$ cat src/rtl/enc_dec_pkg.sv
// Shared types and defaults for the packer, encryptor and decryptor.
// Frame geometry and FSM state encoding live here.
package enc_dec_pkg;

    typedef logic [7:0] byte_t;

    localparam int    DEF_MSG_LEN  = 22;
    localparam byte_t DEF_PAD_CHAR = 8'h20;

    typedef enum logic {
        FILL = 1'b0,
        HOLD = 1'b1
    } state_t;

endpackage

$ cat src/rtl/msg_frame_packer.sv
// Packs a valid/ready byte stream into fixed-size, space-padded frames.
// A frame is held stable until the consumer takes it.
module msg_frame_packer
    import enc_dec_pkg::*;
#(
    parameter int    MSG_LEN  = DEF_MSG_LEN,
    parameter byte_t PAD_CHAR = DEF_PAD_CHAR,
    localparam int   LW       = $clog2(MSG_LEN + 1),
    localparam int   IW       = $clog2(MSG_LEN)
) (
    input  logic          clk,
    input  logic          rst_n,
    input  byte_t         in_byte,
    input  logic          in_valid,
    input  logic          in_last,
    output logic          in_ready,
    output byte_t         frame_out [0:MSG_LEN-1],
    output logic [LW-1:0] frame_len,
    output logic          frame_last,
    output logic          frame_valid,
    input  logic          frame_ready
);

    state_t        state_q;
    state_t        state_d;
    logic [IW-1:0] wr_idx;
    logic          accept;
    logic          close;
    logic          drain;
    logic          at_end;

    assign at_end = (wr_idx == IW'(MSG_LEN - 1));

    // Next-state and handshake decode from the registered state.
    always_comb begin
        state_d     = state_q;
        in_ready    = 1'b0;
        frame_valid = 1'b0;
        accept      = 1'b0;
        close       = 1'b0;
        drain       = 1'b0;
        unique case (state_q)
            FILL: begin
                in_ready = 1'b1;
                accept   = in_valid;
                close    = in_valid & (at_end | in_last);
                if (close) state_d = HOLD;
            end
            HOLD: begin
                frame_valid = 1'b1;
                drain       = frame_ready;
                if (frame_ready) state_d = FILL;
            end
            default: state_d = FILL;
        endcase
    end

    // State register.
    always_ff @(posedge clk or negedge rst_n) begin
        if (!rst_n) state_q <= FILL;
        else        state_q <= state_d;
    end

    // Byte buffer, write index, length and last flag.
    always_ff @(posedge clk or negedge rst_n) begin
        if (!rst_n) begin
            for (int i = 0; i < MSG_LEN; i++) frame_out[i] <= PAD_CHAR;
            wr_idx     <= '0;
            frame_len  <= '0;
            frame_last <= 1'b0;
        end else if (drain) begin
            for (int i = 0; i < MSG_LEN; i++) frame_out[i] <= PAD_CHAR;
            wr_idx     <= '0;
            frame_len  <= '0;
            frame_last <= 1'b0;
        end else if (accept) begin
            frame_out[wr_idx] <= in_byte;
            frame_len         <= frame_len + LW'(1);
            // Index parks on the last slot it wrote when the frame closes.
            if (!close) wr_idx <= wr_idx + IW'(1);
            if (close) frame_last <= in_last;
        end
    end

endmodule

$ cat config.mk
export PLATFORM = ihp-sg13g2
export DESIGN_NAME = msg_frame_packer
export DESIGN_NICKNAME = d
export VERILOG_FILES = /design/src/rtl/enc_dec_pkg.sv /design/src/rtl/msg_frame_packer.sv
export SDC_FILE = /design/constraint.sdc
export NUM_CORES = 1
export LEC_CHECK = 0
export BUFFER_PORTS_ARGS = -buffer_cell sg13g2_buf_1
export CAP_MARGIN = 20
export CORE_MARGIN = 22
export CORE_UTILIZATION = 51
export CTS_BUF_LIST = sg13g2_buf_2 sg13g2_buf_4 sg13g2_buf_8
export DETAILED_ROUTE_END_ITERATION = 16
export GPL_TIMING_DRIVEN = 1
export PLACE_DENSITY_LB_ADDON = 0.12
export REMOVE_ABC_BUFFERS = 1
export SLEW_MARGIN = 20
export SYNTH_ARGS = -nofsm -noshare
export SYNTH_HDL_FRONTEND = slang
export SYNTH_SLANG_ARGS = --single-unit
$ cat constraint.sdc
create_clock -name clk -period 0.98 [get_ports clk]
set_input_delay 0.049 -clock clk [delete_from_list [all_inputs] [get_ports clk]]
set_output_delay 0.049 -clock clk [all_outputs]
set_load 0.005 [all_outputs]
==> qor.txt <==
status -> finished, violations left
failing checks -> max-fanout violations, negative setup slack
Most used DFF post-synth -> dfrbpq_1
min cycle time layout -> 1.01 ns
DR iter-0 viols -> 327
Metal4 WL post-DR -> 771 µm
WL Metal2 -> 18,200 µm
biggest area consumer among synthesized cells -> dfrbpq_1
share of layout cells above drive strength 1 -> 0.152
clk buf depth -> 3
setup ws final -> -0.0284 ns
Pwr per Cell Area -> 1040 nW/µm²
CP max FO -> 8
DIE HEIGHT -> 221 µm
clock network fraction of design power -> 0.282
Post-DP HPWL -> 27,800 µm
crit path launch type -> register
detailed-router iteration count before antenna repair -> 5
Fmax achieved -> 992 MHz
CP required -> 1.17 ns
Clock transition at path regs -> 0.03 ns
Hold Path Class -> in -> reg
first-pass GRT wire length -> 53,500 µm
fin cells -> 1,065
net switching power -> 0.00377 W
Detailed Route WL -> 36,000 µm
Core Region -> 30,800 µm²
Boundary Pins -> 197
clock sink count -> 188
share of the synthesized area in the top cell type -> 0.575
Total Power -> 0.0205 W
count leader, synth -> dfrbpq_1
CP Capture Type -> register
Die Width -> 221 µm
combinational share of power -> 0.134
Via Count -> 6,329
Mapped Area -> 16,000 µm²
top cells by count, synth -> dfrbpq_1, mux2_1, and2_1
max-fanout violation count -> 1
synth unique cells -> 30
Via-to-Cell Ratio -> 5.94
Synth area leaders -> dfrbpq_1, mux2_1, and2_1
Sw Share -> 0.183
Max Cap Viol -> 0
Setup Crit Path Kind -> reg -> reg
Area growth syn-to-layout -> 23.1%
Worst VDD drop -> 10,700 µV
RSZ-0062 raised after global routing -> true
fin nets -> 1,076
slew of the pin with the lowest slew margin -> 0.291 ns
Data arrival, critical path -> 1.19 ns
ANT cells -> 0
total grt overflow -> 0
placed instance count -> 1,000
vias in the first global route -> 6,952
Yosys warning total -> 1
Final Hold Vio Count -> 0
Seq pwr share -> 0.583
Layout Skew -> 0.00659 ns
All-Layer GR Usage -> 0.0986
routability congestion estimate -> 0.566
Cell Rows -> 46
post-synthesis sequential area ratio -> 0.575
Final Setup Violations -> 39
Synth Register Bits -> 188
I/O Buffers -> 196
largest net degree at the start of global routing -> 17
clk root buf -> buf_8
leak pwr -> 849 nW
Slew HR -> 0.884
Avg Cell Area, Syn -> 22.0 µm²
Metal3 WL -> 17,000 µm
# DRC -> 0
Mapped Cells -> 729
initial antenna violation count -> 0
post-route ant nets -> 0
Cell Int Power -> 0.0168 W
Die Area -> 48,900 µm²
Slew Limit Fails -> 0
hold_ws -> 0.0276 ns
H-tree Lvls -> 5
Initial Util -> 0.520
Worst-Skew Late Latency -> 0.31 ns
drt wl/cell -> 33.8 µm
CTS tree -> built
Final period util -> 1.03
tap cells -> 0
CTS Buf Count -> 49
[flip-flops by register name (all words and copies together) (netlist names)]
name,cells
frame_last,1
frame_len,5
frame_out,176
state_q,1
wr_idx,5
[power by group through the flow]
stage | Clock, W | Combinational, W | Sequential (W)
2_1_floorplan | 0 | 0.00115 | 0.0120
3_3_place_gp | 0 | 0.00249 | 0.0120
3_5_place_dp | 0 | 0.00257 | 0.0120
4_1_cts | 0.00585 | 0.00266 | 0.0120
5_1_grt | 0.00618 | 0.00303 | 0.0120
6_report | 0.00580 | 0.00276 | 0.0120
[layer usage]
metal   vias to the layer above  share of wire  global-route usage
Metal1                     3230              -                   -
Metal2                     2992           0.51               0.237
Metal3                      107           0.47               0.164
Metal4                        0          0.021             0.00192
Metal5                        -              0                   0
[path summary, 6_finish.rpt]
kind	to	from	slack, ns	cells past startpoint
max	frame_out[93]	wr_idx[3]	-0.03	5
min	frame_out[63]	in_byte[7]	0.03	2
max reg2reg	frame_out[93]	wr_idx[3]	-0.03	5
min reg2reg	frame_last	frame_last	0.34	2
max in group asynchronous	frame_out[39]	rst_n	0.53	4
min in group asynchronous	frame_out[0]	rst_n	0.07	2
[logic make-up after synthesis]
logic type,synth area share
AND/OR/NAND/NOR,0.139
flip-flops,0.575
AO/OA/AOI/OAI,0.00317
multiplexers,0.206
XOR/XNOR,0.00181
buffers and inverters,0.0747
[through the flow]
stage               area [µm²]  TNS [ns]  setup WS, ns   util
detailed placement       18100    -11.31        -0.291  0.587
finish                   19700    -0.471       -0.0284  0.640
floorplan                15000   -254.49         -1.65      -
CTS                      19500   -0.0119      -0.00918  0.632
global route             19700     -6.61       -0.0796  0.640
global placement         18100     -2.09       -0.0469  0.586
[worst max-delay path, cell delays in order (launching register included)]
cell and delay [ns]:
dfrbpq_2 0.21, nor2b_2 0.13, buf_8 0.09, nand4_1 0.17, buf_8 0.15, mux2_1 0.14
[what timing repair did]
item | CTS | global route
pin swaps | 11 | 15
hold buffers | 1 | 0
endpoints found under the setup margin | 181 | 181
hold endpoints to repair | 2 | 0
resized for setup | 23 | 24
setup buffers | 8 | 6
[cell type report]
type	count	area [µm²]
inverters	31	174
flip-flops and latches	188	9220
repair buffers	361	3510
clock inverters	4	21.8
clock buffers	49	1160
multi-input cells	432	5640
fillers	1445	11100
[cell usage in the layout, fill, tap and decap left out]
cell type / synthesis / routed
buf_1: 24 / 268
mux2_1: 182 / 182
dfrbpq_1: 188 / 182
and2_1: 164 / 160
buf_8: 6 / 74
buf_4: 30 / 38
inv_1: 30 / 34
nor2_1: 30 / 29
buf_2: 15 / 25
nand4_1: 20 / 20
dfrbpq_2: 0 / 6
nor2b_2: 3 / 5
nand3_1: 5 / 5
and2_2: 0 / 4
buf_16: 3 / 4
nand2_1: 4 / 3
nor2_2: 2 / 3
nand2b_1: 2 / 2
o21ai_1: 2 / 2
a21oi_1: 2 / 2
and3_1: 2 / 2
nor3_1: 2 / 2
and4_1: 2 / 2
nand2_2: 0 / 1
inv_4: 1 / 1
nand3b_1: 1 / 1
xor2_1: 1 / 1
xnor2_1: 1 / 1
nor2b_1: 3 / 1
a221oi_1: 1 / 1
or3_1: 1 / 1
nor3_2: 1 / 1
or4_1: 1 / 1
dlygate4sd3_1: 0 / 1
No activity file was read; power rests on OpenSTA's default activity.
